===== src/rtl/lmsm_sequencer_pkg.sv =====
// Shared definitions for the LM/SM multi-register transfer engine.
package lmsm_sequencer_pkg;

    localparam int ADDR_W_DEF = 16;
    localparam int DATA_W_DEF = 16;

    localparam logic [3:0] OP_LM = 4'b0110;
    localparam logic [3:0] OP_SM = 4'b0111;

    typedef enum logic [2:0] {
        S_IDLE   = 3'd0,
        S_SCAN   = 3'd1,
        S_ACCESS = 3'd2,
        S_WB     = 3'd3,
        S_DONE   = 3'd4
    } lmsm_state_e;

endpackage


===== src/rtl/lmsm_sequencer_lsb_priority_enc.sv =====
// Lowest-set-bit finder: reports whether any bit is set and the index of the lowest one.
module lsb_priority_enc #(
    parameter int NREG = 8
) (
    input  logic [NREG-1:0]         mask,
    output logic                    valid,
    output logic [$clog2(NREG)-1:0] index
);
    localparam int IDX_W = $clog2(NREG);

    // Scanning downward lets the lowest set bit overwrite any higher hit.
    always_comb begin
        valid = |mask;
        index = '0;
        for (int i = NREG - 1; i >= 0; i--) begin
            if (mask[i]) index = IDX_W'(i);
        end
    end

endmodule


===== src/rtl/lmsm_sequencer.sv =====
// LM/SM transfer engine: walks the latched register mask lowest bit first, one memory
// access per set bit at consecutive addresses, plus a register write-back cycle for LM.
//
// state  | meaning
// IDLE   | waiting for start; operands latched on start
// SCAN   | select lowest pending mask bit, or finish when none remain
// ACCESS | memory request held until mem_ready
// WB     | LM only: one-cycle register file write of the captured load data
// DONE   | one-cycle completion pulse
module lmsm_sequencer
    import lmsm_sequencer_pkg::*;
#(
    parameter int NREG   = 8,
    parameter int ADDR_W = ADDR_W_DEF,
    parameter int DATA_W = DATA_W_DEF
) (
    input  logic                    clk,
    input  logic                    rst_n,
    input  logic                    start,
    input  logic                    is_store,
    input  logic [NREG-1:0]         reg_mask,
    input  logic [ADDR_W-1:0]       base_addr,
    output logic                    busy,
    output logic                    done,
    output logic [3:0]              xfer_cnt,
    output logic [$clog2(NREG)-1:0] rf_addr,
    input  logic [DATA_W-1:0]       rf_rdata,
    output logic [DATA_W-1:0]       rf_wdata,
    output logic                    rf_wen,
    output logic                    mem_req,
    output logic                    mem_we,
    output logic [ADDR_W-1:0]       mem_addr,
    output logic [DATA_W-1:0]       mem_wdata,
    input  logic [DATA_W-1:0]       mem_rdata,
    input  logic                    mem_ready
);
    localparam int IDX_W = $clog2(NREG);

    localparam logic [2:0] ST_IDLE   = S_IDLE;
    localparam logic [2:0] ST_SCAN   = S_SCAN;
    localparam logic [2:0] ST_ACCESS = S_ACCESS;
    localparam logic [2:0] ST_WB     = S_WB;
    localparam logic [2:0] ST_DONE   = S_DONE;

    logic [2:0]        state;
    logic [NREG-1:0]   pend_mask;
    logic [NREG-1:0]   mask_clr;
    logic [ADDR_W-1:0] cur_addr;
    logic [3:0]        op_code;
    logic              op_store;
    logic              pend_valid;
    logic [IDX_W-1:0]  pend_idx;

    lsb_priority_enc #(
        .NREG (NREG)
    ) u_enc (
        .mask  (pend_mask),
        .valid (pend_valid),
        .index (pend_idx)
    );

    // The bit just transferred is always the lowest pending one, so mask & (mask-1) retires it.
    assign mask_clr = pend_mask & (pend_mask - NREG'(1));
    assign op_store = (op_code == OP_SM);

    always_ff @(posedge clk) begin
        if (!rst_n) begin
            state     <= ST_IDLE;
            pend_mask <= '0;
            cur_addr  <= '0;
            op_code   <= '0;
            xfer_cnt  <= '0;
            rf_addr   <= '0;
            rf_wdata  <= '0;
        end else begin
            case (state)
                ST_IDLE: begin
                    if (start) begin
                        pend_mask <= reg_mask;
                        cur_addr  <= base_addr;
                        op_code   <= is_store ? OP_SM : OP_LM;
                        xfer_cnt  <= '0;
                        state     <= ST_SCAN;
                    end
                end
                ST_SCAN: begin
                    if (!pend_valid) begin
                        state <= ST_DONE;
                    end else begin
                        rf_addr <= pend_idx;
                        state   <= ST_ACCESS;
                    end
                end
                ST_ACCESS: begin
                    if (mem_ready) begin
                        if (op_store) begin
                            pend_mask <= mask_clr;
                            cur_addr  <= cur_addr + ADDR_W'(1);
                            xfer_cnt  <= xfer_cnt + 4'd1;
                            state     <= ST_SCAN;
                        end else begin
                            rf_wdata <= mem_rdata;
                            state    <= ST_WB;
                        end
                    end
                end
                ST_WB: begin
                    pend_mask <= mask_clr;
                    cur_addr  <= cur_addr + ADDR_W'(1);
                    xfer_cnt  <= xfer_cnt + 4'd1;
                    state     <= ST_SCAN;
                end
                ST_DONE: begin
                    state <= ST_IDLE;
                end
                default: begin
                    state <= ST_IDLE;
                end
            endcase
        end
    end

    assign busy      = (state != ST_IDLE);
    assign done      = (state == ST_DONE);
    assign rf_wen    = (state == ST_WB);
    assign mem_req   = (state == ST_ACCESS);
    assign mem_we    = mem_req && op_store;
    assign mem_addr  = cur_addr;
    assign mem_wdata = mem_we ? rf_rdata : '0;

endmodule


===== config.mk =====
export PLATFORM = asap7
export DESIGN_NAME = lmsm_sequencer
export DESIGN_NICKNAME = d
export VERILOG_FILES = /design/src/rtl/lmsm_sequencer_pkg.sv /design/src/rtl/lmsm_sequencer_lsb_priority_enc.sv /design/src/rtl/lmsm_sequencer.sv
export SDC_FILE = /design/constraint.sdc
export NUM_CORES = 1
export LEC_CHECK = 0
export BUFFER_PORTS_ARGS = -buffer_cell BUFx2_ASAP7_75t_R
export CORE_MARGIN = 1
export CORE_UTILIZATION = 46
export CORNER = TC
export DETAILED_ROUTE_END_ITERATION = 10
export HOLD_SLACK_MARGIN = 8.0
export PLACE_DENSITY = 0.89
export RECOVER_POWER = 100
export SYNTH_ARGS = -nofsm -noshare
export SYNTH_HDL_FRONTEND = slang
export SYNTH_SLANG_ARGS = --single-unit

===== constraint.sdc =====
# times in ps, capacitances in fF
create_clock -name clk -period 280 [get_ports clk]
set_clock_uncertainty 5 [all_clocks]
set_input_delay 28 -clock clk [delete_from_list [all_inputs] [get_ports clk]]
set_output_delay 28 -clock clk [all_outputs]
set_load 1 [all_outputs]

===== asap7_excerpts/config.mk =====
# Excerpt of asap7/config.mk
# A value set with ?= is a default, which the design's own settings replace.
export DONT_USE_CELLS          = *x1p*_ASAP7* *xp*_ASAP7*
export DONT_USE_CELLS          += SDF* ICG*
export MIN_ROUTING_LAYER       ?= M2
export MIN_CLK_ROUTING_LAYER   ?= M4
export MAX_ROUTING_LAYER       ?= M7

===== asap7_excerpts/tech.lef =====
# Excerpt of asap7/lef/asap7_tech_1x_201209.lef
LAYER M1
  TYPE ROUTING ;
  DIRECTION VERTICAL ;
  PITCH 0.036 ;
  WIDTH 0.018 ;
END M1
LAYER M2
  TYPE ROUTING ;
  DIRECTION HORIZONTAL ;
  WIDTH 0.018 ;
  PITCH 0.045 0.036 ;
END M2
LAYER M3
  TYPE ROUTING ;
  DIRECTION VERTICAL ;
  PITCH 0.036 ;
  WIDTH 0.018 ;
END M3
LAYER M4
  TYPE ROUTING ;
  DIRECTION HORIZONTAL ;
  PITCH 0.048 ;
  WIDTH 0.024 ;
END M4
LAYER M5
  TYPE ROUTING ;
  DIRECTION VERTICAL ;
  PITCH 0.048 ;
  WIDTH 0.024 ;
END M5
LAYER M6
  TYPE ROUTING ;
  DIRECTION HORIZONTAL ;
  PITCH 0.064 ;
  WIDTH 0.032 ;
END M6
LAYER M7
  TYPE ROUTING ;
  DIRECTION VERTICAL ;
  PITCH 0.064 ;
  WIDTH 0.032 ;
  TYPE ROUTING ;
  DIRECTION VERTICAL ;
END M7
# Excerpt of asap7/lef/asap7sc7p5t_28_R_1x_220121a.lef
SITE asap7sc7p5t
  CLASS CORE ;
  SIZE 0.054 BY 0.270 ;
END asap7sc7p5t

===== asap7_excerpts/setRC.tcl =====
# Excerpt of asap7/setRC.tcl
# Resistance in kohm and capacitance in fF, per um of wire. Final timing uses extracted values instead.
set_layer_rc -layer M2 -resistance 4.62311E-02 -capacitance 1.84542E-01
set_layer_rc -layer M3 -resistance 3.63251E-02 -capacitance 1.53955E-01
set_layer_rc -layer M4 -resistance 2.03083E-02 -capacitance 1.89434E-01
set_layer_rc -layer M5 -resistance 1.93005E-02 -capacitance 1.71593E-01
set_layer_rc -layer M6 -resistance 1.18619E-02 -capacitance 1.76146E-01
set_layer_rc -layer M7 -resistance 1.25311E-02 -capacitance 1.47030E-01
set_wire_rc -signal -resistance 3.23151E-02 -capacitance 1.73323E-01
set_wire_rc -clock -resistance 5.13971E-02 -capacitance 1.44549E-01

===== asap7_excerpts/cells.lib =====
/* Parts of the Liberty data used for synthesis and timing (excerpt, values as in the source). It
   holds, for a selection of cell families, the type with the most instances after synthesis of the
   first run. Some cells of the worst setup path after synthesis of the first run are included.
   Delay tables are given for some arcs of that path, cut to the rows and columns near its slews and
   loads. Where several tables fit an arc's edges, the slowest sets its delay; tables that set no
   delay on this path are left out. All files have the units and conditions of the first. Other
   cells, attributes and tables are omitted. */
/* asap7/lib/NLDM/asap7sc7p5t_INVBUF_RVT_TT_nldm_220122.lib.gz */
library (asap7sc7p5t_INVBUF_RVT_TT_nldm_211120) {
  delay_model : table_lookup;
  capacitive_load_unit (1,ff);
  leakage_power_unit : "1pW";
  time_unit : "1ps";
  voltage_unit : "1V";
  nom_temperature : 25;
  nom_voltage : 0.7;
  operating_conditions (PVT_0P7V_25C) {
    process : 1;
    temperature : 25;
    voltage : 0.7;
  }
  lu_table_template (delay_template_7x7_x1) {
    variable_1 : input_net_transition;
    variable_2 : total_output_net_capacitance;
  }
  cell (BUFx2_ASAP7_75t_R) {
    area : 0.0729;
    pin (Y) {
      direction : output;
      function : "A";
      timing () {
        related_pin : "A";
        timing_sense : positive_unate;
        timing_type : combinational;
        cell_fall (delay_template_7x7_x1) {
          index_1 ("5, 10, 20");
          index_2 ("2.88, 5.76, 11.52, 23.04");
          values ( \
            "21.5177, 26.7805, 36.4587, 55.2937", \
            "23.2247, 28.4881, 38.1668, 57.0363", \
            "26.8191, 32.0155, 41.7962, 60.6564" \
          );
        }
      }
    }
    pin (A) {
      direction : input;
      capacitance : 0.534279;
      rise_capacitance : 0.534279;
      fall_capacitance : 0.53423;
    }
  }
  cell (INVx1_ASAP7_75t_R) {
    area : 0.04374;
    leakage_power () {
      value : 51.1588;
    }
    pin (Y) {
      direction : output;
      function : "!A";
    }
    pin (A) {
      direction : input;
      capacitance : 0.619928;
      rise_capacitance : 0.619928;
      fall_capacitance : 0.619647;
    }
  }
}
/* asap7/lib/NLDM/asap7sc7p5t_OA_RVT_TT_nldm_211120.lib.gz */
library (asap7sc7p5t_OA_RVT_TT_nldm_211120) {
  lu_table_template (delay_template_7x7_x1) {
    variable_1 : input_net_transition;
    variable_2 : total_output_net_capacitance;
  }
  cell (OA211x2_ASAP7_75t_R) {
    area : 0.11664;
    leakage_power () {
      value : 158.446;
    }
    pin (Y) {
      direction : output;
      function : "(A1 * B * C) + (A2 * B * C)";
      timing () {
        related_pin : "B";
        timing_sense : positive_unate;
        timing_type : combinational;
        when : "(A1 * !A2 * C)";
        cell_rise (delay_template_7x7_x1) {
          index_1 ("10, 20");
          index_2 ("1.44, 2.88");
          values ( \
            "28.1596, 32.3016", \
            "30.5514, 34.6914" \
          );
        }
      }
    }
    pin (A1) {
      direction : input;
      capacitance : 0.488092;
      rise_capacitance : 0.483123;
      fall_capacitance : 0.488092;
    }
    pin (A2) {
      direction : input;
      capacitance : 0.516908;
      rise_capacitance : 0.516651;
      fall_capacitance : 0.516908;
    }
    pin (B) {
      direction : input;
      capacitance : 0.393812;
      rise_capacitance : 0.393812;
      fall_capacitance : 0.387549;
    }
    pin (C) {
      direction : input;
      capacitance : 0.404454;
      rise_capacitance : 0.404454;
      fall_capacitance : 0.395856;
    }
  }
}
/* asap7/lib/NLDM/asap7sc7p5t_SEQ_RVT_TT_nldm_220123.lib */
library (asap7sc7p5t_SEQ_RVT_TT_nldm_220123) {
  lu_table_template (delay_template_7x7) {
    variable_1 : input_net_transition;
    variable_2 : total_output_net_capacitance;
  }
  cell (DFFHQNx1_ASAP7_75t_R) {
    area : 0.2916;
    leakage_power () {
      value : 229.737;
    }
    pin (QN) {
      direction : output;
      function : "IQN";
      timing () {
        related_pin : "CLK";
        timing_sense : non_unate;
        timing_type : rising_edge;
        cell_rise (delay_template_7x7) {
          index_1 ("5, 10");
          index_2 ("2.88, 5.76, 11.52");
          values ( \
            "59.6949, 73.0025, 96.6372", \
            "61.4278, 74.7336, 98.3684" \
          );
        }
      }
    }
    pin (CLK) {
      direction : input;
      capacitance : 0.474736;
      rise_capacitance : 0.474467;
      fall_capacitance : 0.474736;
    }
    pin (D) {
      direction : input;
      capacitance : 0.558822;
      rise_capacitance : 0.558822;
      fall_capacitance : 0.555706;
    }
    ff (IQN,IQNN) {
      clocked_on : "CLK";
      next_state : "!D";
    }
  }
}
/* asap7/lib/NLDM/asap7sc7p5t_SIMPLE_RVT_TT_nldm_211120.lib.gz */
library (asap7sc7p5t_SIMPLE_RVT_TT_nldm_211120) {
  lu_table_template (delay_template_7x7_x1) {
    variable_1 : input_net_transition;
    variable_2 : total_output_net_capacitance;
  }
  cell (AND3x1_ASAP7_75t_R) {
    area : 0.08748;
    leakage_power () {
      value : 100.76;
    }
    pin (Y) {
      direction : output;
      function : "(A * B * C)";
    }
    pin (A) {
      direction : input;
      capacitance : 0.589755;
      rise_capacitance : 0.589102;
      fall_capacitance : 0.589755;
    }
    pin (B) {
      direction : input;
      capacitance : 0.553015;
      rise_capacitance : 0.553015;
      fall_capacitance : 0.541101;
    }
    pin (C) {
      direction : input;
      capacitance : 0.55229;
      rise_capacitance : 0.55229;
      fall_capacitance : 0.539277;
    }
  }
  cell (NAND2x1_ASAP7_75t_R) {
    area : 0.08748;
    leakage_power () {
      value : 91.2355;
    }
    pin (Y) {
      direction : output;
      function : "(!A) + (!B)";
      timing () {
        related_pin : "B";
        timing_sense : negative_unate;
        timing_type : combinational;
        cell_rise (delay_template_7x7_x1) {
          index_1 ("10, 20, 40");
          index_2 ("0.72, 1.44, 2.88");
          values ( \
            "10.162, 13.1686, 19.0423", \
            "13.3084, 16.7799, 22.6515", \
            "17.7759, 22.5123, 29.8862" \
          );
        }
      }
    }
    pin (A) {
      direction : input;
      capacitance : 0.990183;
      rise_capacitance : 0.990183;
      fall_capacitance : 0.953971;
    }
    pin (B) {
      direction : input;
      capacitance : 0.990331;
      rise_capacitance : 0.988843;
      fall_capacitance : 0.990331;
    }
  }
  cell (OR2x2_ASAP7_75t_R) {
    area : 0.08748;
    pin (Y) {
      direction : output;
      function : "(A) + (B)";
      timing () {
        related_pin : "B";
        timing_sense : positive_unate;
        timing_type : combinational;
        cell_fall (delay_template_7x7_x1) {
          index_1 ("10, 20");
          index_2 ("1.44, 2.88");
          values ( \
            "24.0987, 27.5225", \
            "27.3217, 30.7461" \
          );
        }
      }
    }
    pin (A) {
      direction : input;
      capacitance : 0.506717;
      rise_capacitance : 0.495458;
      fall_capacitance : 0.506717;
    }
    pin (B) {
      direction : input;
      capacitance : 0.520764;
      rise_capacitance : 0.520764;
      fall_capacitance : 0.519559;
    }
  }
  cell (OR3x1_ASAP7_75t_R) {
    area : 0.08748;
    pin (Y) {
      direction : output;
      function : "(A) + (B) + (C)";
      timing () {
        related_pin : "B";
        timing_sense : positive_unate;
        timing_type : combinational;
        cell_fall (delay_template_7x7_x1) {
          index_1 ("20, 40, 80");
          index_2 ("0.72, 1.44, 2.88");
          values ( \
            "30.9661, 34.5532, 40.4876", \
            "35.4464, 39.0772, 45.0603", \
            "42.1911, 46.0072, 52.2006" \
          );
        }
      }
    }
    pin (A) {
      direction : input;
      capacitance : 0.591509;
      rise_capacitance : 0.591509;
      fall_capacitance : 0.589412;
    }
    pin (B) {
      direction : input;
      capacitance : 0.553062;
      rise_capacitance : 0.541743;
      fall_capacitance : 0.553062;
    }
    pin (C) {
      direction : input;
      capacitance : 0.553348;
      rise_capacitance : 0.540973;
      fall_capacitance : 0.553348;
    }
  }
}

Use of the excerpt's cells after synthesis of the first run
Cells by type
  DFFHQNx1: number 52, area 15.163 µm²
  INVx1: number 51, area 2.231 µm²
  AND3x1: number 40, area 3.499 µm²
  NAND2x1: number 29, area 2.537 µm²
  OA211x2: number 27, area 3.149 µm²
  BUFx2: number 17, area 1.239 µm²
  OR3x1: number 12, area 1.050 µm²
  OR2x2: number 6, area 0.525 µm²
  types not in the excerpt (23): number 96, area 10.556 µm²
  all cells: number 330, area 39.949 µm²

Slew, load and delay along the worst setup path after synthesis of the first run
OpenSTA, ideal clock, no wires.
Launch
  path type: reg-to-reg
  launch clock arrival: 0.0 ps
Arc by arc
  DFFHQNx1: pins CLK -> QN, transitions rise -> rise, input slew 0.0 ps, load 4.19 fF, arc delay 64.0 ps, output arrival 64.0 ps
  NAND2x1: pins B -> Y, transitions rise -> fall, input slew 47.9 ps, load 2.66 fF, arc delay 23.5 ps, output arrival 87.5 ps
  OR3x1: pins B -> Y, transitions fall -> fall, input slew 28.3 ps, load 1.77 fF, arc delay 37.8 ps, output arrival 125.3 ps
  OR2x2: pins B -> Y, transitions fall -> fall, input slew 19.2 ps, load 0.53 fF, arc delay 24.9 ps, output arrival 150.2 ps
  BUFx2: pins A -> Y, transitions fall -> fall, input slew 8.2 ps, load 3.58 fF, arc delay 23.9 ps, output arrival 174.1 ps
  BUFx2: pins A -> Y, transitions fall -> fall, input slew 16.6 ps, load 9.90 fF, arc delay 37.8 ps, output arrival 211.9 ps
  NAND2x1: pins B -> Y, transitions fall -> rise, input slew 37.2 ps, load 0.39 fF, arc delay 15.1 ps, output arrival 227.0 ps
  OA211x2: pins B -> Y, transitions rise -> rise, input slew 15.7 ps, load 0.56 fF, arc delay 27.0 ps, output arrival 254.0 ps
End of the path
  arrival time: 254.0 ps
  required time: 254.9 ps
  setup slack: 0.9 ps

==> out/results.tsv, run 1 <==
stage	metric	value	unit
timing	Hold Vio Cnt, Final	0	
route	Routed WL	1.022	mm
worst_setup_path	CP Max Fanout	9	
global_routing	largest net degree at the start of global routing	34	
cells_and_area	Synth-to-Final Area Change	39.45	%
clock_network	CTS H-tree lvls	2	
cells_and_area	highest-count cells in the layout ignoring fill and taps	BUFx2 (186), DFFHQNx1 (52), INVx1 (51)	
power_and_ir_drop	Worst VDD drop	0.003335	V
timing	TNS Setup	0	ps
worst_setup_path	FF-to-FF Start	state[2]$_SDFFE_PN0P_	
clock_network	Reg clk slew, reported paths	44	ps
worst_setup_path	CP Data Arrival Time	244	ps
placed_design	Port-buffer cells	120	
worst_hold_path	worst hold endpoint	mem_addr[14]$_SDFFE_PN0P_	
worst_setup_path	CP Capture Type	primary output	
route	DRC	0	
floorplanning	Starting Density	0.4685	
worst_hold_path	Hold Crit Depth	4	
placed_design	HPWL Detailed	715.5	microns
timing	Tcrit/Tclk final	0.9897	
worst_setup_path	R2R setup slack	5	ps
cells_and_area	Multi-input gate area	20.85	sq um
timing	Final Critical Period	277.1	ps
floorplanning	Die Span Y	11.32	microns
job	max_cap viols	0	
cells_and_area	area occupied by registers	15.16	sq um
worst_setup_path	critical path launch point type	flip-flop	
cells_and_area	post-layout util	0.6534	
worst_setup_path	CP top delay family	simple AND/OR/NAND/NOR gates	
synthesis	Gate Count Post-Synth	330	
synthesis	Post-Syn Area	39.95	sq um
worst_setup_path	Crit Path Category	flip-flop to primary output	
worst_setup_path	CP required	247	ps
clock_network	root buf cell	BUFx2	
timing	RSZ-0062 raised after global routing	true	
route	1st-pass router iterations	4	
placed_design	final estimated routing congestion in global placement	0.5597	
floorplanning	Core Area	85.26	sq um
cells_and_area	fin nets	574	
worst_setup_path	CP Launch Point	state[2]$_SDFFE_PN0P_	
worst_hold_path	Hold/Removal Path Class	primary input to flip-flop	
synthesis	average cell area after synthesis	0.1211	sq um
route	Post-DRT Antenna Nets	0	
clock_network	Worst-Skew Late Latency	59	ps
synthesis	Synth Warn #	1	
floorplanning	Cell Rows	34	
synthesis	FFs w/ async S/R, synth	0	
worst_setup_path	reg2reg path depth	6	
clock_network	clock sink total	52	
worst_setup_path	Crit-path slowest cell	DFFHQNx1	
timing	fmax	3609	MHz
floorplanning	chip width	11.32	microns
route	Vias/cell	6.585	
synthesis	sequential-to-total area share from yosys stat	0.3796	
clock_network	clock tree from TritonCTS	done	
route	First DRT Iteration DRCs	86	
timing	Final Worst Setup Slack	2.880	ps
synthesis	Synth cell types	31	
cells_and_area	share of layout cells above drive strength 1	0.5263	
timing	worst-margin pin slew	105.4	ps
timing	final setup fails	0	
clock_network	maximum clock path buffer count	2	
placed_design	post-place setup slack	13.69	ps
power_and_ir_drop	PwrDens	10430	mW/mm^2
cells_and_area	# fillers	416	
power_and_ir_drop	Pleak	0.05279	uW
clock_network	total CTS buffers	5	
cells_and_area	commonest non-fill, non-tap cell in the layout	BUFx2	
global_routing	first-pass GRT wire length	1.606	mm
global_routing	grt ovf	0	
worst_setup_path	crit-path cells	NAND2x2 -> NOR2x2 -> AND2x2 -> BUFx2	
timing	Rel. slew slack	0.6705	
route	via count	3826	
global_routing	vias in the first global route	3648	
floorplanning	Die ar.	128.1	sq um
synthesis	syn nets	391	
timing	Slew Viols, Final	0	
synthesis	Most used DFF post-synth	DFFHQNx1	
route	wire per inst	1.759	microns
outcome	status	complete, no violations	
worst_setup_path	RR Endpoint	mem_addr[7]$_SDFFE_PN0P_	
worst_setup_path	Crit path depth	4	
worst_setup_path	CP Buf/Inv Count	1	
floorplanning	IO Count	121	
worst_setup_path	critical path's largest stage delay	76	ps
cells_and_area	n_diodes	0	
global_routing	GRT Util Overall	0.09706	
worst_hold_path	Hold Crit Start	base_addr[14]	
synthesis	synthesized flop and latch total	52	
sequential cells by signal, summed over array words and instances, names as in the netlist:
register,count
xfer_cnt,4
state,3
op_code,2
rf_addr,3
pend_mask,8
rf_wdata,16
mem_addr,16
logic make-up (layout without fill, tap and decap cells):
| logic type | Yosys count | after routing | synth area share |
|---|---|---|---|
| xor gates and xnor gates | 3 | 3 | 0.01241 |
| DFF | 52 | 52 | 0.3796 |
| buffers and inverters | 75 | 257 | 0.1051 |
| and+or+nand+nor | 111 | 112 | 0.2533 |
| AOI/OAI and AO/OA | 89 | 89 | 0.2496 |
power by group:
| part | internal (uW) | leakage, uW | switching (uW) |
|---|---|---|---|
| sequential | 253 | 0.0116 | 17.4 |
| clock | 31.3 | 0.000614 | 67.2 |
| combinational | 109 | 0.0406 | 103 |
| total | 393 | 0.0528 | 188 |
per-layer routing:
layer  track usage  routed length, microns  part of all wire
M5         0.04464                      82             0.080
M6               0                       0                 0
M2          0.1961                     321              0.31
M7               0                       0                 0
M3          0.2019                     499              0.49
M4         0.03148                     118              0.12
layout make-up:
class,instances,share of cell area
Clock buffer,7,0.01073
Inverter,52,0.04109
Multi-Input combinational cell,204,0.3742
Sequential cell,52,0.2722
Tap cell,68,0.03559
Timing Repair Buffer,198,0.2662
worst max-delay path by stage:
stage | slack (ps) | endpoint
finish | 3 | mem_we
floorplan | 0.9 | rf_wdata[10]$_SDFFE_PN0P_
global route | -5 | mem_we
global placement | 17 | mem_addr[14]$_SDFFE_PN0P_
CTS | 3 | mem_we
detailed placement | 14 | mem_addr[14]$_SDFFE_PN0P_
synthesized netlist by cell type (3+ instances only):
cell type  instances  area share
DFFHQNx1          52        0.38
INVx1             51       0.056
AND3x1            40       0.088
NAND2x1           29       0.064
OA211x2           27       0.079
AO32x1            18       0.053
BUFx2             17       0.031
OA21x2            16       0.041
AO21x1            12       0.026
OR3x1             12       0.026
OAI21x1           11       0.032
NOR2x1             8       0.018
OR2x2              6       0.013
AND2x2             5       0.011
BUFx3              3      0.0066
repair_timing:
action / 4_1_cts / 5_1_grt
setup buffers: 2 / 1
gates cloned: 1 / 0
pin swaps: 2 / 11
resized for setup: 5 / 5
hold buffers: 55 / 4
endpoints found under the hold margin: 37 / 4
setup endpoints to repair: 19 / 22
worst min-delay path, cell delays in order:
cell and delay, ps:
BUFx2 15, BUFx2 17, AND3x1 14, OA21x2 22
metrics by stage:
stage	hold WS [ps]	power (uW)	cells	area [sq um]
finish	11.02	581.2	581	55.71
CTS	9.328	579.7	576	55.39
detailed placement	53.00	472.1	511	50.29
global placement	51.18	469.2	511	50.29
global route	8.983	598.1	581	55.71
floorplan	32.11	423.2	330	39.95
Note: power is estimated with default switching activity, not from simulation.
==> run 2, diff against run 1 <==
Settings changed: SETUP_SLACK_MARGIN set to 5.0.
==> run 2 against run 1 <==
  * Sequential power about the same
  * Largest power group unchanged
  * Via count increased by 0.86%
  * Critical path type is now flip-flop to flip-flop
  * Largest cell class unchanged
  * Final cell count up 1.5%
==> out/results.tsv, run 2 (same netlist as run 1, synthesis figures left out) <==
stage	metric	value	unit	change
outcome	status	complete, no violations		unchanged
route	Routed WL	1.065	mm	was 1.022 mm
worst_setup_path	crit-path cells	BUFx3 -> BUFx3 -> OA211x2 -> OAI21x1 -> BUFx6f -> AO32x1 -> AO32x1		was NAND2x2 -> NOR2x2 -> AND2x2 -> BUFx2
worst_setup_path	Setup crit end	mem_addr[7]$_SDFFE_PN0P_		was mem_we
cells_and_area	commonest non-fill, non-tap cell in the layout	BUFx2		unchanged
cells_and_area	Non-Filler Instances	590		was 581
power_and_ir_drop	design internal power	402.7	uW	was 393.3 uW
power_and_ir_drop	PwrDens	10520	mW/mm^2	was 10,430 mW/mm^2
clock_network	CTS H-tree lvls	2		unchanged
cells_and_area	Synth-to-Final Area Change	42.19	%	was 39.45%
timing	final setup fails	0		unchanged
placed_design	Port-buffer cells	120		unchanged
clock_network	maximum clock path buffer count	2		unchanged
route	First DRT Iteration DRCs	84		was 86
worst_setup_path	R2R setup slack	1	ps	was 5 ps
route	DRC	0		unchanged
power_and_ir_drop	Net Switching	194.8	uW	was 187.8 uW
placed_design	DP Area	50.67	sq um	was 50.29 sq um
power_and_ir_drop	Worst VDD drop	0.003884	V	was 0.003335 V
timing	RSZ-0062 raised after global routing	true		unchanged
cells_and_area	n_diodes	0		unchanged
worst_setup_path	Crit Path Category	flip-flop to flip-flop		was flip-flop to primary output
timing	Rel. slew slack	0.6311		was 0.6705
worst_hold_path	Hold Crit Depth	3		was 4
worst_setup_path	CP Capture Type	flip-flop		was primary output
global_routing	first-pass GRT wire length	1.646	mm	was 1.606 mm
timing	Hold Vio Cnt, Final	0		unchanged
worst_setup_path	CP required	321	ps	was 247 ps
route	M4 routed WL	124	microns	was 118 microns
cells_and_area	final instance area	56.80	sq um	was 55.71 sq um
cells_and_area	fin nets	582		was 574
worst_setup_path	RR Endpoint	mem_addr[7]$_SDFFE_PN0P_		unchanged
route	Vias/cell	6.541		was 6.585
timing	worst hold slack	10.12	ps	was 11.02 ps
worst_setup_path	Crit-path slowest cell	DFFHQNx1		unchanged
placed_design	post-place setup slack	19.11	ps	was 13.69 ps
floorplanning	Cell Rows	34		unchanged
power_and_ir_drop	Pleak	0.05495	uW	was 0.05279 uW
worst_setup_path	CP Max Fanout	13		was 9
worst_setup_path	CP Launch Point	state[2]$_SDFFE_PN0P_		unchanged
floorplanning	Core Area	85.26	sq um	unchanged
global_routing	grt ovf	0		unchanged
route	M3 WL post-DR	544	microns	was 499 microns
floorplanning	chip width	11.32	microns	unchanged
clock_network	clock sink total	52		unchanged
worst_setup_path	reg2reg path depth	7		was 6
worst_setup_path	critical path launch point type	flip-flop		unchanged
global_routing	GRT Util Overall	0.09981		was 0.09706
clock_network	clock tree from TritonCTS	done		unchanged
worst_setup_path	FF-to-FF Start	state[2]$_SDFFE_PN0P_		unchanged
timing	Tcrit/Tclk final	0.9955		was 0.9897
global_routing	M4 usage in global routing	0.03598		was 0.03148
route	Post-DRT Antenna Nets	0		unchanged
route	M2 wire length	322	microns	was 321 microns
floorplanning	Die Span Y	11.32	microns	unchanged
power_and_ir_drop	Clock Power Share	0.173		was 0.170
clock_network	Reg clk slew, reported paths	48	ps	was 44 ps
timing	worst-margin pin slew	118.1	ps	was 105.4 ps
global_routing	M3 GRT Util	0.2108		was 0.2019
clock_network	Worst-Skew Late Latency	59	ps	about the same
clock_network	total CTS buffers	5		unchanged
worst_setup_path	CP Data Arrival Time	320	ps	was 244 ps
global_routing	gr busiest metal	M3		unchanged
power_and_ir_drop	Seq pwr share	0.452		was 0.465
placed_design	HPWL Detailed	753.1	microns	was 715.5 microns
global_routing	vias in the first global route	3654		was 3,648
placed_design	final estimated routing congestion in global placement	0.5948		was 0.5597
floorplanning	Die ar.	128.1	sq um	unchanged
timing	Slew Viols, Final	0		unchanged
cells_and_area	highest-count cells in the layout ignoring fill and taps	BUFx2 (180), DFFHQNx1 (52), INVx1 (51)		was BUFx2 (186), DFFHQNx1 (52), INVx1 (51)
power_and_ir_drop	switching share of power	0.3259		was 0.3231
floorplanning	Starting Density	0.4685		unchanged
worst_setup_path	critical path's largest stage delay	63	ps	was 76 ps
timing	Final Critical Period	278.7	ps	was 277.1 ps
cells_and_area	share of layout cells above drive strength 1	0.5326		was 0.5263
job	max_cap viols	0		unchanged
timing	Final Worst Setup Slack	1.252	ps	was 2.880 ps
route	via count	3859		was 3,826
floorplanning	IO Count	121		unchanged
global_routing	largest net degree at the start of global routing	37		was 34
power_and_ir_drop	Logic pwr share	0.375		was 0.365
worst_hold_path	Hold/Removal Path Class	primary input to flip-flop		unchanged
global_routing	M2 usage	0.1985		was 0.1961
timing	fmax	3587	MHz	was 3609 MHz
route	1st-pass router iterations	3		was 4
placed_design	Post-Place Cells	514		was 511
route	wire per inst	1.805	microns	was 1.759 microns
clock_network	root buf cell	BUFx2		unchanged
power_and_ir_drop	total power	597.5	uW	was 581.2 uW
worst_hold_path	Hold Crit Start	reg_mask[3]		was base_addr[14]
==> run 2: how the worst min path moves through the flow <==
stage                                      endpoint
after floorplan            mem_addr[1]$_SDFFE_PN0P_
after global placement     mem_addr[1]$_SDFFE_PN0P_
after detailed placement   mem_addr[1]$_SDFFE_PN0P_
after CTS                 mem_addr[14]$_SDFFE_PN0P_
after global routing      pend_mask[5]$_SDFFE_PN0P_
final                     pend_mask[3]$_SDFFE_PN0P_
==> run 2: layer usage <==
layer	up-vias	part of all wire
M1	1525	-
M2	1930	0.30
M3	311	0.51
M4	93	0.12
M5	0	0.069
M6	0	0
M7	-	0
==> run 2: power groups by stage <==
stage          sequential [uW]  clock, uW  combinational, uW
2_1_floorplan              281          0                143
3_3_place_gp               280          0                193
3_5_place_dp               280          0                196
4_1_cts                    270        103                218
5_1_grt                    271        109                234
6_report                   270        104                224
==> run 2: worst max-delay path, delay by kind of cell, from the launching register on <==
kind	cells	cell delay (ps)
buffers and inverters	3	71
DFF	1	63
AOI/OAI and AO/OA	4	122
==> run 2: repair_timing <==
item                                    CTS  global route
endpoints found under the setup margin   19            38
setup buffers                             6             1
hold buffers                             55             3
endpoints found under the hold margin    37             3
resized for setup                         3            17
pin swaps                                 2            11
cloned                                    2             1
==> run 2: area by class of cell <==
| class | count | area, sq um |
|---|---|---|
| flip-flops and latches | 52 | 15.16 |
| repair buffers | 205 | 15.70 |
| clock inverters | 1 | 0.07290 |
| clock buffers | 7 | 0.5978 |
| fillers | 409 | 28.46 |
| well taps | 68 | 1.983 |
| inverters | 52 | 2.289 |
| multi-input cells | 205 | 21.00 |
==> run 2: stage by stage <==
stage	setup TNS [ps]	util
after floorplan	0	-
after global placement	0	0.5942
after global routing	-20.89	0.6662
after detailed placement	0	0.5942
final	0	0.6662
after CTS	0	0.6594
==> run 3, diff against run 2 <==
Settings changed: ABC_AREA set to 1, CORE_UTILIZATION 46 to 47, PLACE_DENSITY 0.89 to 0.88, REMOVE_ABC_BUFFERS set to 1.
==> run 3 against run 2 <==
  * The run now ends with setup timing unresolved
  * Sequential power is 40% higher
  * Hold slack got worse by 2.2 ps
  * Worst setup slack got worse by 27 ps
  * Via count grew 8.7%
  * Flip-flop and latch count is the same
  * Global-route usage about the same
  * First-iteration DRC count fell by 64%
  * Clock-buffer cell count shrank 1
  * Sequential share of layout area fell by 3.8 points
  * Die area rose by 11%
  * Clock power hardly changed
  * Register-to-register slack worse by 9 ps
==> out/results.tsv, run 3 <==
stage	metric	value	unit	change
placed_design	final estimated routing congestion in global placement	0.5694		was 0.5948
route	DRC	0		unchanged
synthesis	most frequent cell after synthesis	INVx1		was DFFHQNx1
route	1st-pass router iterations	4		was 3
clock_network	total CTS buffers	5		unchanged
floorplanning	chip width	11.90	microns	was 11.32 microns
cells_and_area	# fillers	413		was 409
worst_setup_path	CP Max Fanout	8		was 13
timing	Slew Viols, Final	0		unchanged
floorplanning	Starting Density	0.4826		was 0.4685
synthesis	FFs w/ async S/R, synth	0		unchanged
clock_network	Worst-Skew Late Latency	60	ps	was 59 ps
synthesis	Post-Syn Area	46.10	sq um	was 39.95 sq um
synthesis	Synth Warn #	1		unchanged
cells_and_area	highest-count cells in the layout ignoring fill and taps	BUFx2 (172), INVx1 (54), DFFHQNx1 (50)		was BUFx2 (180), DFFHQNx1 (52), INVx1 (51)
synthesis	average cell area after synthesis	0.1201	sq um	was 0.1211 sq um
route	First DRT Iteration DRCs	30		was 84
cells_and_area	n_diodes	0		unchanged
power_and_ir_drop	Net Switching	515.1	uW	was 194.8 uW
worst_setup_path	CP Capture Type	primary output		was flip-flop
global_routing	first-pass GRT wire length	1.837	mm	was 1.646 mm
power_and_ir_drop	PwrDens	18160	mW/mm^2	was 10,520 mW/mm^2
synthesis	top cells by count, synth	INVx1 (57), DFFHQNx1 (52), NAND2x1 (49)		was DFFHQNx1 (52), INVx1 (51), AND3x1 (40)
cells_and_area	Synth-to-Final Area Change	43.96	%	was 42.19%
route	Vias/cell	6.212		was 6.541
clock_network	clock sink total	52		unchanged
worst_setup_path	CP required	247	ps	was 321 ps
floorplanning	IO Count	121		unchanged
synthesis	Most used DFF post-synth	DFFHQNx1		unchanged
worst_setup_path	R2R setup slack	-8	ps	was 1 ps
timing	Final Worst Setup Slack	-26.06	ps	was 1.252 ps
cells_and_area	commonest non-fill, non-tap cell in the layout	BUFx2		unchanged
floorplanning	Die Span Y	11.90	microns	was 11.32 microns
timing	final setup fails	32		was 0
timing	worst-margin pin slew	175.0	ps	was 118.1 ps
worst_setup_path	CP Launch Point	state[2]$_SDFFE_PN0P_		unchanged
cells_and_area	fin nets	663		was 582
route	M3 WL post-DR	630	microns	was 544 microns
power_and_ir_drop	design internal power	690.0	uW	was 402.7 uW
synthesis	leading area contributor after synthesis	DFFHQNx1		unchanged
worst_setup_path	CP Data Arrival Time	273	ps	was 320 ps
floorplanning	Die ar.	141.7	sq um	was 128.1 sq um
route	Post-DRT Antenna Nets	0		unchanged
global_routing	grt ovf	0		unchanged
placed_design	Port-buffer cells	120		unchanged
synthesis	Gate Count Post-Synth	384		was 330
power_and_ir_drop	Seq pwr share	0.313		was 0.452
timing	Rel. slew slack	0.4531		was 0.6311
floorplanning	Core Area	95.53	sq um	was 85.26 sq um
clock_network	Reg clk slew, reported paths	50	ps	was 48 ps
cells_and_area	share of layout cells above drive strength 1	0.5406		was 0.5326
timing	RSZ-0062 raised after global routing	true		unchanged
worst_setup_path	Crit Path Category	flip-flop to primary output		was flip-flop to flip-flop
route	M2 wire length	378	microns	was 322 microns
synthesis	Synth cell types	28		was 31
worst_setup_path	Setup crit end	mem_wdata[4]		was mem_addr[7]$_SDFFE_PN0P_
placed_design	HPWL Detailed	824.1	microns	was 753.1 microns
clock_network	root buf cell	BUFx2		unchanged
synthesis	synthesized flop and latch total	52		unchanged
synthesis	sequential-to-total area share from yosys stat	0.3289		was 0.3796
synthesis	share of the synthesized area in the top cell type	0.3289		was 0.3796
worst_hold_path	Hold/Removal Path Class	primary input to flip-flop		unchanged
route	M4 routed WL	141	microns	was 124 microns
placed_design	post-place setup slack	-6.563	ps	was 19.11 ps
timing	Tcrit/Tclk final	1.093		was 0.9955
outcome	failing checks	setup timing		
clock_network	maximum clock path buffer count	2		unchanged
timing	TNS Setup	-473.5	ps	was 0 ps
clock_network	CTS H-tree lvls	2		unchanged
global_routing	GRT Util Overall	0.09996		was 0.09981
timing	fmax	3267	MHz	was 3587 MHz
timing	Hold Vio Cnt, Final	0		unchanged
global_routing	vias in the first global route	4084		was 3,654
power_and_ir_drop	Pleak	0.06468	uW	was 0.05495 uW
synthesis	top cells by area, synth	DFFHQNx1 (33%), AOI21x1 (10%), NAND2x1 (9.3%)		was DFFHQNx1 (38%), AND3x1 (8.8%), OA211x2 (7.9%)
route	wire per inst	1.800	microns	was 1.805 microns
worst_setup_path	FF-to-FF Start	state[2]$_SDFFE_PN0P_		unchanged
worst_setup_path	RR Endpoint	xfer_cnt[1]$_SDFFE_PN0P_		was mem_addr[7]$_SDFFE_PN0P_
floorplanning	Cell Rows	36		was 34
clock_network	clock tree from TritonCTS	done		unchanged
route	Routed WL	1.215	mm	was 1.065 mm
outcome	status	complete, but fails checks		was complete, no violations
worst_setup_path	reg2reg path depth	9		was 7
global_routing	largest net degree at the start of global routing	25		was 37
timing	Final Critical Period	306.1	ps	was 278.7 ps
power_and_ir_drop	Worst VDD drop	0.006902	V	was 0.003884 V
power_and_ir_drop	Logic pwr share	0.601		was 0.375
power_and_ir_drop	switching share of power	0.4274		was 0.3259
worst_hold_path	Hold Crit Depth	5		was 3
route	via count	4193		was 3,859
worst_setup_path	critical path launch point type	flip-flop		unchanged
job	max_cap viols	0		unchanged
power_and_ir_drop	Clock Power Share	0.087		was 0.173
run 3: cell types whose count changed after synthesis, sizes merged, moves of 15 or more:
cell	previous run	this run
NOR2	8	31
AND2	7	31
AND3	40	25
AO32	18	0
AOI21	2	40
NAND2	29	52
run 3: cells by family (layout without fill, tap and decap cells):
group / after synthesis / count (layout) / synth area share
buffers and inverters: 76 / 293 / 0.09140
AND/OR/NAND/NOR: 148 / 150 / 0.3020
flip-flops: 52 / 52 / 0.3289
AO/OA/AOI/OAI: 98 / 98 / 0.2429
XOR/XNOR: 10 / 10 / 0.03479
run 3: worst min-delay path by stage:
stage                           endpoint           from
2_1_floorplan   xfer_cnt[0]$_SDFFE_PN0P_          rst_n
3_3_place_gp   pend_mask[7]$_SDFFE_PN0P_    reg_mask[7]
3_5_place_dp   pend_mask[7]$_SDFFE_PN0P_    reg_mask[7]
4_1_cts         mem_addr[9]$_SDFFE_PN0P_   base_addr[9]
5_1_grt        mem_addr[15]$_SDFFE_PN0P_  base_addr[15]
6_report        mem_addr[9]$_SDFFE_PN0P_   base_addr[9]
run 3: power groups by stage:
stage               Sequential (uW)  Clock (uW)  Combinational, uW
floorplan                       388           0                417
global placement                387           0                580
detailed placement              389           0                587
CTS                             375         104                655
global route                    380         110                753
finish                          377         104                724
run 3: repair_timing:
item	in CTS	in global routing
endpoints found under the hold margin	36	2
endpoints found under the setup margin	41	57
gates resized for setup	31	19
gates cloned	2	5
hold buffers	63	2
pin swaps	18	19
setup buffers	8	7
run 3: metal layers:
| metal | part of all wire | vias up | track usage |
|---|---|---|---|
| M5 | 0.053 | 0 | 0.02845 |
| M2 | 0.31 | 2149 | 0.1965 |
| M4 | 0.12 | 80 | 0.04367 |
| M3 | 0.52 | 293 | 0.2161 |
| M7 | 0 | - | 0 |
| M6 | 0 | 0 | 0 |
| M1 | - | 1671 | - |
run 3: per-stage QoR:
stage | hold WS [ps] | util | total power (uW) | cells | instance area [sq um]
finish | 7.870 | 0.6948 | 1205 | 675 | 66.37
global route | 8.235 | 0.6948 | 1244 | 675 | 66.37
CTS | 8.162 | 0.6761 | 1134 | 662 | 64.59
detailed placement | 48.18 | 0.6027 | 975.8 | 581 | 57.58
global placement | 47.63 | 0.6027 | 967.6 | 581 | 57.58
floorplan | 23.46 | - | 804.7 | 368 | 44.60
run 3: area by class of cell:
cell class	instances	area [sq um]	area share
well taps	72	2.100	0.03163
clock buffers	6	0.4811	0.007250
clock inverters	2	0.1750	0.002636
multi-input cells	258	27.63	0.4163
flip-flops and latches	52	15.19	0.2289
repair inverters	1	0.05832	0.0008787
inverters	60	2.785	0.04196
repair buffers	224	17.95	0.2704
run 3: worst max-delay path, cell delays in order, from the launching register on:
cell and delay (ps):
DFFHQNx1 72, INVx4 15, NOR2x2 12, BUFx6f 20
NAND2x2 22, NOR2x2 26, AND2x2 26, BUFx3 17
